### src/rtl/exec_pkg.sv
// exec_pkg: opcode and state encodings plus decode helpers for exec_responder
// Exports op_e (12 legal opcodes, 12-15 illegal), state_e, is_branch(), writes_rd().
package exec_pkg;
  typedef enum logic [3:0] {
    OP_ADD = 4'd0, OP_SUB, OP_AND, OP_OR, OP_XOR, OP_SLL, OP_SRL, OP_SLT,
    OP_MUL, OP_BEQ, OP_BNE, OP_BLT
  } op_e;
  typedef enum logic [2:0] {S_IDLE, S_DECODE, S_EXEC, S_MULT, S_WB, S_DONE} state_e;
  function automatic logic is_branch(logic [3:0] op);
    return op == OP_BEQ || op == OP_BNE || op == OP_BLT;
  endfunction
  function automatic logic writes_rd(logic [3:0] op);
    return op <= OP_MUL;
  endfunction
endpackage

### src/rtl/exec_mul_iter.sv
// exec_mul_iter: iterative shift-add multiplier, one multiplier bit per cycle
// Ports: clk, reset (sync, active-low), start_i loads a_i/b_i, busy_o high for
// XLEN cycles, last_o marks the final cycle, prod_o is the low XLEN product bits.
module exec_mul_iter #(
  parameter int XLEN = 32
) (
  input  logic            clk,
  input  logic            reset,
  input  logic            start_i,
  input  logic [XLEN-1:0] a_i,
  input  logic [XLEN-1:0] b_i,
  output logic            busy_o,
  output logic            last_o,
  output logic [XLEN-1:0] prod_o
);
  localparam int CW = $clog2(XLEN);
  logic [XLEN-1:0] a_q, b_q, acc_q;
  logic [CW-1:0]   cnt_q;
  logic            busy_q;
  // prod_o already folds in the current bit, so it is the full product while last_o
  assign prod_o = acc_q + (b_q[0] ? a_q : '0);
  assign last_o = cnt_q == CW'(XLEN - 1);
  assign busy_o = busy_q;
  always_ff @(posedge clk) begin
    if (!reset) begin
      a_q    <= '0;
      b_q    <= '0;
      acc_q  <= '0;
      cnt_q  <= '0;
      busy_q <= 1'b0;
    end else if (start_i) begin
      a_q    <= a_i;
      b_q    <= b_i;
      acc_q  <= '0;
      cnt_q  <= '0;
      busy_q <= 1'b1;
    end else if (busy_q) begin
      acc_q  <= prod_o;
      a_q    <= a_q << 1;
      b_q    <= b_q >> 1;
      cnt_q  <= cnt_q + 1'b1;
      busy_q <= !last_o;
    end
  end
endmodule

### src/rtl/exec_responder.sv
// exec_responder: execute-side responder running ALU/MUL/branch ops for the sequencer
// Ports: clk, reset (sync, active-low), run (rise starts an op), op/rs1_val/rs2_val/
// imm/use_imm/rd_addr operands; rd_we/rd_waddr/rd_wdata register-file write;
// branch/err valid with the one-cycle done pulse; busy from DECODE through DONE.
module exec_responder
  import exec_pkg::*;
#(
  parameter int XLEN  = 32,
  parameter int RADDR = 5
) (
  input  logic             clk,
  input  logic             reset,
  input  logic             run,
  input  logic [3:0]       op,
  input  logic [XLEN-1:0]  rs1_val,
  input  logic [XLEN-1:0]  rs2_val,
  input  logic [XLEN-1:0]  imm,
  input  logic             use_imm,
  input  logic [RADDR-1:0] rd_addr,
  output logic             rd_we,
  output logic [RADDR-1:0] rd_waddr,
  output logic [XLEN-1:0]  rd_wdata,
  output logic             branch,
  output logic             done,
  output logic             busy,
  output logic             err
);
  localparam int SW = $clog2(XLEN);
  state_e           state_q;
  logic             run_q, rd_we_q, branch_q, done_q, err_q;
  logic [3:0]       op_q;
  logic [XLEN-1:0]  a_q, b_q, rd_wdata_q, alu_res, mul_prod;
  logic [RADDR-1:0] rd_q, rd_waddr_q;
  logic             mul_busy, mul_last, lt, br_d, wb_go;
  assign lt   = $signed(a_q) < $signed(b_q);
  assign br_d = is_branch(op_q) && (op_q == OP_BEQ ? a_q == b_q : op_q == OP_BNE ? a_q != b_q : lt);
  always_comb begin
    case (op_q)
      OP_ADD:  alu_res = a_q + b_q;
      OP_SUB:  alu_res = a_q - b_q;
      OP_AND:  alu_res = a_q & b_q;
      OP_OR:   alu_res = a_q | b_q;
      OP_XOR:  alu_res = a_q ^ b_q;
      OP_SLL:  alu_res = a_q << b_q[SW-1:0];
      OP_SRL:  alu_res = a_q >> b_q[SW-1:0];
      OP_SLT:  alu_res = {{(XLEN-1){1'b0}}, lt};
      default: alu_res = '0;
    endcase
  end
  exec_mul_iter #(.XLEN(XLEN)) u_mul (
    .clk     (clk),
    .reset   (reset),
    .start_i (state_q == S_DECODE && op_q == OP_MUL),
    .a_i     (a_q),
    .b_i     (b_q),
    .busy_o  (mul_busy),
    .last_o  (mul_last),
    .prod_o  (mul_prod)
  );
  // Result is latched on entry to WB so the write strobe is a registered output
  assign wb_go = state_q == S_EXEC || (state_q == S_MULT && mul_busy && mul_last);
  always_ff @(posedge clk) begin
    if (!reset) begin
      state_q    <= S_IDLE;
      run_q      <= 1'b0;
      op_q       <= '0;
      a_q        <= '0;
      b_q        <= '0;
      rd_q       <= '0;
      rd_we_q    <= 1'b0;
      rd_waddr_q <= '0;
      rd_wdata_q <= '0;
      branch_q   <= 1'b0;
      done_q     <= 1'b0;
      err_q      <= 1'b0;
    end else begin
      run_q    <= run;
      rd_we_q  <= 1'b0;
      branch_q <= 1'b0;
      done_q   <= 1'b0;
      err_q    <= 1'b0;
      if (wb_go && writes_rd(op_q) && rd_q != '0) begin
        rd_we_q    <= 1'b1;
        rd_waddr_q <= rd_q;
        rd_wdata_q <= state_q == S_MULT ? mul_prod : alu_res;
      end
      case (state_q)
        S_IDLE: if (run && !run_q) begin
          op_q    <= op;
          a_q     <= rs1_val;
          b_q     <= use_imm ? imm : rs2_val;
          rd_q    <= rd_addr;
          state_q <= S_DECODE;
        end
        S_DECODE: state_q <= op_q == OP_MUL ? S_MULT : S_EXEC;
        S_EXEC:   state_q <= S_WB;
        S_MULT:   if (wb_go) state_q <= S_WB;
        S_WB: begin
          state_q  <= S_DONE;
          done_q   <= 1'b1;
          branch_q <= br_d;
          err_q    <= op_q > OP_BLT;
        end
        default:  state_q <= S_IDLE;
      endcase
    end
  end
  assign busy     = state_q != S_IDLE;
  assign rd_we    = rd_we_q;
  assign rd_waddr = rd_waddr_q;
  assign rd_wdata = rd_wdata_q;
  assign branch   = branch_q;
  assign done     = done_q;
  assign err      = err_q;
endmodule
### config.mk
export PLATFORM = asap7
export DESIGN_NAME = exec_responder
export DESIGN_NICKNAME = d
export VERILOG_FILES = /design/src/rtl/exec_pkg.sv /design/src/rtl/exec_mul_iter.sv /design/src/rtl/exec_responder.sv
export SDC_FILE = /design/constraint.sdc
export NUM_CORES = 1
export LEC_CHECK = 0
export BUFFER_PORTS_ARGS = -buffer_cell BUFx2_ASAP7_75t_R
export CORE_MARGIN = 1.2
export CORE_UTILIZATION = 40
export CORNER = TC
export CTS_CLUSTER_SIZE = 10
export DETAILED_ROUTE_END_ITERATION = 7
export PLACE_DENSITY = 0.67
export RECOVER_POWER = 25
export SYNTH_ARGS = -nofsm -noshare
export SYNTH_HDL_FRONTEND = slang
export SYNTH_HIERARCHICAL = 1
export SYNTH_MINIMUM_KEEP_SIZE = 0
export SYNTH_SLANG_ARGS = --single-unit
### constraint.sdc
# times in ps, capacitances in fF
create_clock -name clk -period 1510 [get_ports clk]
set_input_delay 75.5 -clock clk [delete_from_list [all_inputs] [get_ports clk]]
set_output_delay 75.5 -clock clk [all_outputs]
set_load 1 [all_outputs]
# Word level (Yosys, flattened, before mapping)
# Index checks and enable logic that the tools add are counted.
totals:
  reg_bits: 220
  input_bits: 109
  out_inout_bits: 42
  wordCells: 89
classes:
  addsub: 4
  magnitude_cmp: 3
  eq_ne: 20
  n_shift: 2
  mux: 18
  bitwise: 4
  reduce_logical: 21
ops:
  columns: ["op", "count"]
  rows:
  - ["$pmux 32 s8", 1]
  - ["$mux 32", 7]
  - ["$add 32x32->32", 2]
  - ["$and 32x32->32", 1]
  - ["$eq 32x32->1", 1]
  - ["$lt 32x32->1", 1]
  - ["$ne 32x32->1", 1]
  - ["$or 32x32->32", 1]
  - ["$shl 32x5->32", 1]
  - ["$shr 32x5->32", 1]
  - ["$sub 32x32->32", 1]
  - ["$xor 32x32->32", 1]
  - ["$eq 4x3->1 const B", 4]
  - ["$eq 4x4->1 const B", 4]
  - ["$pmux 3 s5", 1]
  - ["$eq 4x2->1 const B", 2]
  - ["$logic_and 1x1->1", 7]
  - ["$mux 1", 7]
  - ["$eq 3x2->1 const B", 2]
  - ["$mux 3", 2]
  - ["$reduce_and 2->1", 3]
  - ["$add 5x1->5 const B", 1]
  - ["$eq 5x5->1 const B", 1]
  - ["$reduce_bool 5->1", 1]
  - ["other kinds (14)", 18]

# Logic depth before layout (Yosys ltp)
# Gate-level depths: netlist (run 1).
depth:
  depth_word: 7
  ltp_mapped: 19
  ltp_nobuf: 16

# By module
# Netlist (run 1), hierarchy kept.
by_module_without_submodules:
  columns: ["mod", "instances", "cells_per_inst", "area_per_inst_um2", "seq_area_each_um2"]
  rows:
  - ["exec_responder", 1, 1961, 213.495, 34.409]
  - ["exec_mul_iter", 1, 1134, 132.459, 29.743]

# Worst setup path after synthesis (run 1)
# Ideal clock, no wire load.
synth_timing:
  path_kind: "register to register"
  from: "register u_mul.b_q[0]"
  to: "register rd_wdata_q[30] (netlist: rd_wdata[30])"
  setup_ps: 6.3
  arrival_time_ps: 643.4
  required_ps: 1503.7
  setup_slack_ps: 860.3
  stages_incl_launch_ff: 19
  n_path_buf: 5
  period_less_slack_ps: 649.7
  path_cell_list: "DFFHQNx1 -> BUFx6f -> BUFx3 -> BUFx2 -> BUFx2 -> BUFx2 -> OR3x1 -> FAx1 -> INVx1 -> OA21x2 -> OR3x1 -> AO33x2 -> AOI211x1 -> NOR2x2 -> OR3x1 -> AND2x2 -> XNOR2x1 -> OA211x2 -> AO32x1"
synth_via:
  elab_chain_cells: 3
synth_rtl:
  columns: ["item", "line_no", "source"]
  rows:
  - ["start, declared", "exec_mul_iter.sv:17", "logic [XLEN-1:0] a_q, b_q, acc_q;"]
  - ["start signal, assigned", "exec_mul_iter.sv:33", "b_q <= b_i;"]
  - ["start signal, assigned", "exec_mul_iter.sv:40", "b_q <= b_q >> 1;"]
  - ["$mux 32", "exec_mul_iter.sv:21", "assign prod_o = acc_q + (b_q[0] ? a_q : '0);"]
  - ["$add 32x32->32", "exec_mul_iter.sv:21", null]
  - ["named net mul_prod[30]", "exec_responder.sv:32", "logic [XLEN-1:0] a_q, b_q, rd_wdata_q, alu_res, mul_prod;"]
  - ["$mux 32", "exec_responder.sv:85", "rd_wdata_q <= state_q == S_MULT ? mul_prod : alu_res;"]
  - ["end signal, assigned", "exec_responder.sv:85", null]
  - ["end, declared", "exec_responder.sv:32", null]
# The timed path passes the listed nets, and every way through them passes these cells.
# A chain may end at the register's enable or synchronous reset.

==> results.json, run 1 <==
{
  "p_comb_frac": 0.550,
  "syn_area_per_cell_um2": 0.112,
  "root_buffer": "BUFx8",
  "rsz0062_at_grt": "no",
  "hpwlAfterDp_um": 7700,
  "min_path_type": "in -> reg",
  "firstDrtPassIters": 5,
  "p_leak_nw": 352,
  "grt_first_pass_wirelength_um": 14600,
  "violations": "slew limit",
  "crit_type": "reg -> reg",
  "path_clk_slew_ps": 13,
  "fin_tns_setup_ps": 0,
  "track_usage": 0.116,
  "p_clk_frac": 0.192,
  "worst-r2r-cell-count": 6,
  "netlist_instances": 3095,
  "setup_viol": 0,
  "power.switching_mw": 0.424,
  "synth_xor_area_frac": 0.0673,
  "synth-adder-area-share": 0.0202,
  "min_period_over_period": 0.446,
  "synth_cell_types": 50,
  "vias_per_cell": 8.79,
  "initial_core_util": 0.405,
  "layout_setup_ws_ps": 837,
  "synth-seq-cells": 220,
  "finClkSkew_ps": 13.5,
  "syn2layout_area_growth_pct": 2.69,
  "cts_made_buffers": 25,
  "nFillCells": 4501,
  "p_sw_frac": 0.412,
  "r2r_end": "u_mul/acc_q[17]$_SDFFE_PP0P_",
  "post-route-drc-count": 0,
  "die_x_um": 31.8,
  "whs_ps": 6.82,
  "synth_area_um2": 346,
  "crit_path_start": "u_mul/busy_o$_SDFF_PN0_",
  "slew_viol_final": 40,
  "dr.first_iter.drc_count": 976,
  "clock_latency_ps": 102,
  "cp-start-kind": "flop",
  "cp_max_fo": 40,
  "fp.coreArea_um2": 855,
  "dp_slack_ps": 876,
  "endpoint": "u_mul/acc_q[17]$_SDFFE_PP0P_",
  "fmax_mhz": 1490,
  "cts_tree": "done",
  "ant_nets": 0,
  "synth-warning-count": 33,
  "gp_routability_congestion": 0.643,
  "htree_num_levels": 1,
  "r2r-start": "u_mul/busy_o$_SDFF_PN0_",
  "final_layout_size_suffix_gt1_frac": 0.439,
  "synth_nets": 3208,
  "cts.sinks": 220,
  "end_kind": "flop",
  "tightest_slew_ps": 404,
  "rrSetupSlack_ps": 837,
  "synth_comb_area_leader": "compound AO/OA/AOI/OAI gates",
  "synth_flop_cell": "DFFHQNx1",
  "ys_seq_area_frac": 0.185,
  "finalCriticalPeriod_ps": 673,
  "grt_max_degree": 104,
  "p_total_mw": 1.03,
  "synth-compound-area-share": 0.365,
  "synth-simple-area-share": 0.267,
  "required_ps": 1593,
  "die_height_um": 31.8,
  "ios": 151,
  "seqPwrFrac": 0.258,
  "ir_drop_mv": 1.52,
  "p_int_mw": 0.604,
  "cp.arrival_ps": 756,
  "powerDensity_nw_per_um2": 2890,
  "fin_nets": 3130,
  "num_antenna_cells": 0,
  "relSlewSlack": -0.264,
  "cap_violations": 0,
  "final_common_cell": "OA211x2",
  "num_rows": 108,
  "vias": 29100,
  "status": "complete, but fails checks",
  "dieArea_um2": 1010,
  "hold_viol": 0,
  "grt-ovfl-total": 0,
  "cts_buffer_depth": 3,
  "routed_wirelength_um": 10200,
  "portBuffers": 150,
  "hold_depth": 2,
  "async_flop_share": 0,
  "wire_per_inst_um": 3.08,
  "mostFrequentLayoutCells": "310 x OA211x2, 297 x AO21x1, 282 x NAND2x1, 250 x AND2x2, 234 x INVx1",
  "grt_pass1_vias": 24400
}
==> final cells by class <==
cell class | count | area (um^2) | area share
clock buffer | 44 | 8.97 | 0.0252
timing repair buffer | 185 | 14.1 | 0.0396
tap | 271 | 7.90 | 0.0222
clock inverter | 1 | 0.437 | 0.00123
inverter | 241 | 10.6 | 0.0300
multi-input combinational | 2344 | 249 | 0.701
sequential | 220 | 64.2 | 0.181
==> cells in the mapped netlist, drive strengths merged (35+ instances only) <==
master  number  area share
NOR2       121       0.031
OR4         35       0.010
OR3         96       0.024
INV        241       0.031
MAJ         47       0.018
AOI21       50       0.017
AO22        42       0.016
AO32        37       0.013
NAND2      282       0.071
AO21       299       0.076
AND3        85       0.021
OA21       177       0.052
DFFHQN     220        0.19
OR2        114       0.029
XNOR2      104       0.049
BUF        290       0.064
XOR2        40       0.019
OA211      310        0.10
AND2       250       0.063
AO221       38       0.016
OAI21       79       0.027
==> registers in the layout, indices dropped and copies added (netlist names) <==
signal,cells
state_q,3
a_q,32
rd_wdata,32
u_mul/acc_q,32
b_q,32
u_mul/cnt_q,5
err,1
rd_q,5
branch,1
run_q,1
done,1
u_mul/a_q,32
u_mul/b_q,32
rd_we,1
u_mul/busy_o,1
op_q,4
rd_waddr,5
==> cells by family after synthesis <==
logic type | after synthesis
compound gates | 1118
xor+xnor | 144
fa+ha+maj | 51
buf+inv | 531
flops | 220
simple gates | 1031
==> worst min-delay path by stage <==
stage / start / end / slack [ps]
after detailed placement: u_mul/cnt_q[3]$_SDFFE_PP0P_ / u_mul/cnt_q[3]$_SDFFE_PP0P_ / 66
after CTS: rs1_val[5] / a_q[5]$_SDFFE_PN0P_ / 0.03
after floorplan: rd_wdata[25]$_SDFFE_PN0P_ / rd_wdata[25]$_SDFFE_PN0P_ / 61
after global placement: u_mul/cnt_q[3]$_SDFFE_PP0P_ / u_mul/cnt_q[3]$_SDFFE_PP0P_ / 66
after global routing: rs1_val[26] / a_q[26]$_SDFFE_PN0P_ / 1
final: rs1_val[26] / a_q[26]$_SDFFE_PN0P_ / 7
==> layer usage <==
| layer | share of wire | vias up | wire length (um) | global-route usage |
|---|---|---|---|---|
| M3 | 0.46 | 2273 | 4730 | 0.224 |
| M2 | 0.38 | 15900 | 3920 | 0.284 |
| M1 | - | 10700 | - | - |
| M5 | 0.020 | 4 | 204 | 0.0146 |
| M4 | 0.13 | 177 | 1330 | 0.0386 |
| M6 | 0.00020 | 2 | 2 | 0.000184 |
| M7 | 0.0011 | - | 11 | 0.00110 |
==> through the flow <==
stage	utilization	instance area, um^2	instances
2_1_floorplan	-	346	3095
3_3_place_gp	0.404	345	3254
3_5_place_dp	0.404	345	3254
4_1_cts	0.416	355	3306
5_1_grt	0.416	355	3306
6_report	0.416	355	3306
==> worst max-delay path, stage by stage (launching register included) <==
cell and delay, ps:
DFFHQNx1 156, INVx1 193, BUFx2 125, AND2x2 56, OA211x2 42, OR5x1 52
OAI21x1 10
==> power by group through the flow <==
stage | Clock [mW] | Combinational [mW] | Sequential, mW
after detailed placement | 0 | 0.553 | 0.268
final | 0.198 | 0.566 | 0.265
after floorplan | 0 | 0.522 | 0.226
after CTS | 0.200 | 0.555 | 0.263
after global placement | 0 | 0.552 | 0.268
after global routing | 0.206 | 0.582 | 0.266
==> repair_timing <==
item | 4_1_cts | 5_1_grt
setup buffers | 0 | 0
resized for setup | 0 | 0
endpoints found under the hold margin | 7 | 0
hold buffers | 7 | 0
(Power assumes the default switching activity.)
==> inputs of run 2 (changes only) <==
- clock period: 1510 -> 631 ps (I/O delays scaled with it)
==> results.json, run 2 (synthesis results as in run 1) <==
{
  "status": "completed",
  "cp_max_fo": 8,
  "postCtsResizedCells": 0,
  "utilization": 0.436,
  "cp.arrival_ps": 653,
  "die_height_um": 31.8,
  "dp_slack_ps": 60.5,
  "rrSetupSlack_ps": 56,
  "grt_pass1_vias": 25200,
  "cp_cell_sequence": "XNOR2x2 -> AND4x1 -> OA31x2 -> OA21x2 -> AO21x2 -> AO221x1 -> NAND2x1 -> MAJx2 -> MAJx2 -> FAx1 -> OR4x1 -> OA211x2 -> AND3x1 -> AO221x1 -> OA21x2 -> NOR2x1",
  "r2r_end": "rd_wdata[0]$_SDFFE_PN0P_",
  "critPathBufInv": 0,
  "fp.coreArea_um2": 855,
  "seq_area_um2": 64.2,
  "relSlewSlack": 0.0436,
  "p_sw_frac": 0.412,
  "cts_made_buffers": 25,
  "portBuffers": 150,
  "end_kind": "flop",
  "dp_cells": 3307,
  "finalNonFillerCells": 3541,
  "cp_num_cells": 16,
  "slew_viol_final": 0,
  "worst-r2r-cell-count": 16,
  "r2r-start": "a_q[4]$_SDFFE_PN0P_",
  "grt-ovfl-total": 0,
  "p_int_mw": 1.47,
  "min_path_type": "in -> reg",
  "fmax_mhz": 1740,
  "p_comb_frac": 0.593,
  "die_x_um": 31.8,
  "cts.sinks": 220,
  "max_stage_delay_ps": 73,
  "layout_setup_ws_ps": 56.4,
  "routed_wirelength_um": 10600,
  "post-route-drc-count": 0,
  "mostFrequentLayoutCells": "363 x BUFx2, 310 x OA211x2, 297 x AO21x1, 282 x NAND2x1, 250 x AND2x2",
  "tightest_slew_ps": 306,
  "vias": 30200,
  "seqPwrFrac": 0.231,
  "finalCriticalPeriod_ps": 575,
  "grt_max_degree": 95,
  "htree_num_levels": 1,
  "finClkSkew_ps": 11.9,
  "vias_per_cell": 8.54,
  "cts_setup_buffers": 0,
  "final_layout_size_suffix_gt1_frac": 0.480,
  "required_ps": 710,
  "min_period_over_period": 0.911,
  "ant_nets": 0,
  "grt_first_pass_wirelength_um": 15200,
  "num_rows": 108,
  "fin_nets": 3376,
  "crit_type": "reg -> reg",
  "syn2layout_area_growth_pct": 7.83,
  "endpoint": "rd_wdata[0]$_SDFFE_PN0P_",
  "p_leak_nw": 374,
  "multi_input_area_um2": 249,
  "ios": 151,
  "postCtsHoldBufs": 200,
  "cts_buffer_depth": 3,
  "rsz0062_at_grt": "no",
  "dieArea_um2": 1010,
  "ir_drop_mv": 2.93,
  "final_common_cell": "BUFx2",
  "path_clk_slew_ps": 12,
  "cap_violations": 0,
  "clock_latency_ps": 98,
  "hpwlAfterDp_um": 8020,
  "wire_per_inst_um": 2.99,
  "crit_path_start": "a_q[4]$_SDFFE_PN0P_",
  "nFillCells": 4478,
  "hold_viol": 0,
  "num_antenna_cells": 0,
  "slowest_stage": "DFFHQNx1",
  "min_from": "rs1_val[27]",
  "power.switching_mw": 1.03,
  "root_buffer": "BUFx8",
  "fin_tns_setup_ps": 0,
  "p_clk_frac": 0.176,
  "cts_tree": "done",
  "initial_core_util": 0.405,
  "setup_viol": 0,
  "firstDrtPassIters": 4,
  "crit_family": "compound AO/OA/AOI/OAI gates",
  "dr.first_iter.drc_count": 1039,
  "track_usage": 0.120,
  "cp-start-kind": "flop",
  "powerDensity_nw_per_um2": 6690,
  "gp_routability_congestion": 0.656
}
## run 2: power groups by stage
stage                     combinational [mW]  clock (mW)  sequential, mW
after global routing                    1.52       0.458           0.579
after CTS                               1.45       0.442           0.575
after global placement                  1.41           0           0.584
final                                   1.48       0.440           0.576
after floorplan                         1.25           0           0.541
after detailed placement                1.41           0           0.586
## run 2: area by class of cell
| cell class | count | share of cell area |
|---|---|---|
| multi-input combinational | 2344 | 0.668 |
| inverter | 241 | 0.0286 |
| sequential | 220 | 0.172 |
| clock buffer | 34 | 0.0221 |
| timing repair buffer | 431 | 0.0884 |
| tap | 271 | 0.0212 |
## run 2: per-layer routing
metal	wire length (um)	track usage	share of wire	vias up
M4	1490	0.0406	0.14	217
M7	0	0	0	-
M1	-	-	-	11200
M5	235	0.0181	0.022	8
M2	3930	0.293	0.37	16500
M3	4910	0.233	0.46	2355
M6	23	0	0.0022	0
## run 2: worst min-delay path by stage
stage,depth (start not counted),end
final,4,a_q[27]$_SDFFE_PN0P_
after global routing,4,a_q[27]$_SDFFE_PN0P_
after CTS,4,b_q[22]$_SDFFE_PN0P_
after detailed placement,2,run_q$_SDFF_PN0_
after global placement,2,run_q$_SDFF_PN0_
after floorplan,1,run_q$_SDFF_PN0_
## run 2: worst min-delay path: stages
cell     delay (ps)
BUFx2            15
BUFx2            17
BUFx2            17
OA211x2          30
## run 2: metrics by stage
step           power (mW)  area (um^2)  hold WS (ps)
3_3_place_gp         2.00          350          59.7
5_1_grt              2.55          373          2.13
2_1_floorplan        1.79          346          38.6
4_1_cts              2.46          373         0.367
3_5_place_dp         2.00          350          59.9
6_report             2.50          373          5.48
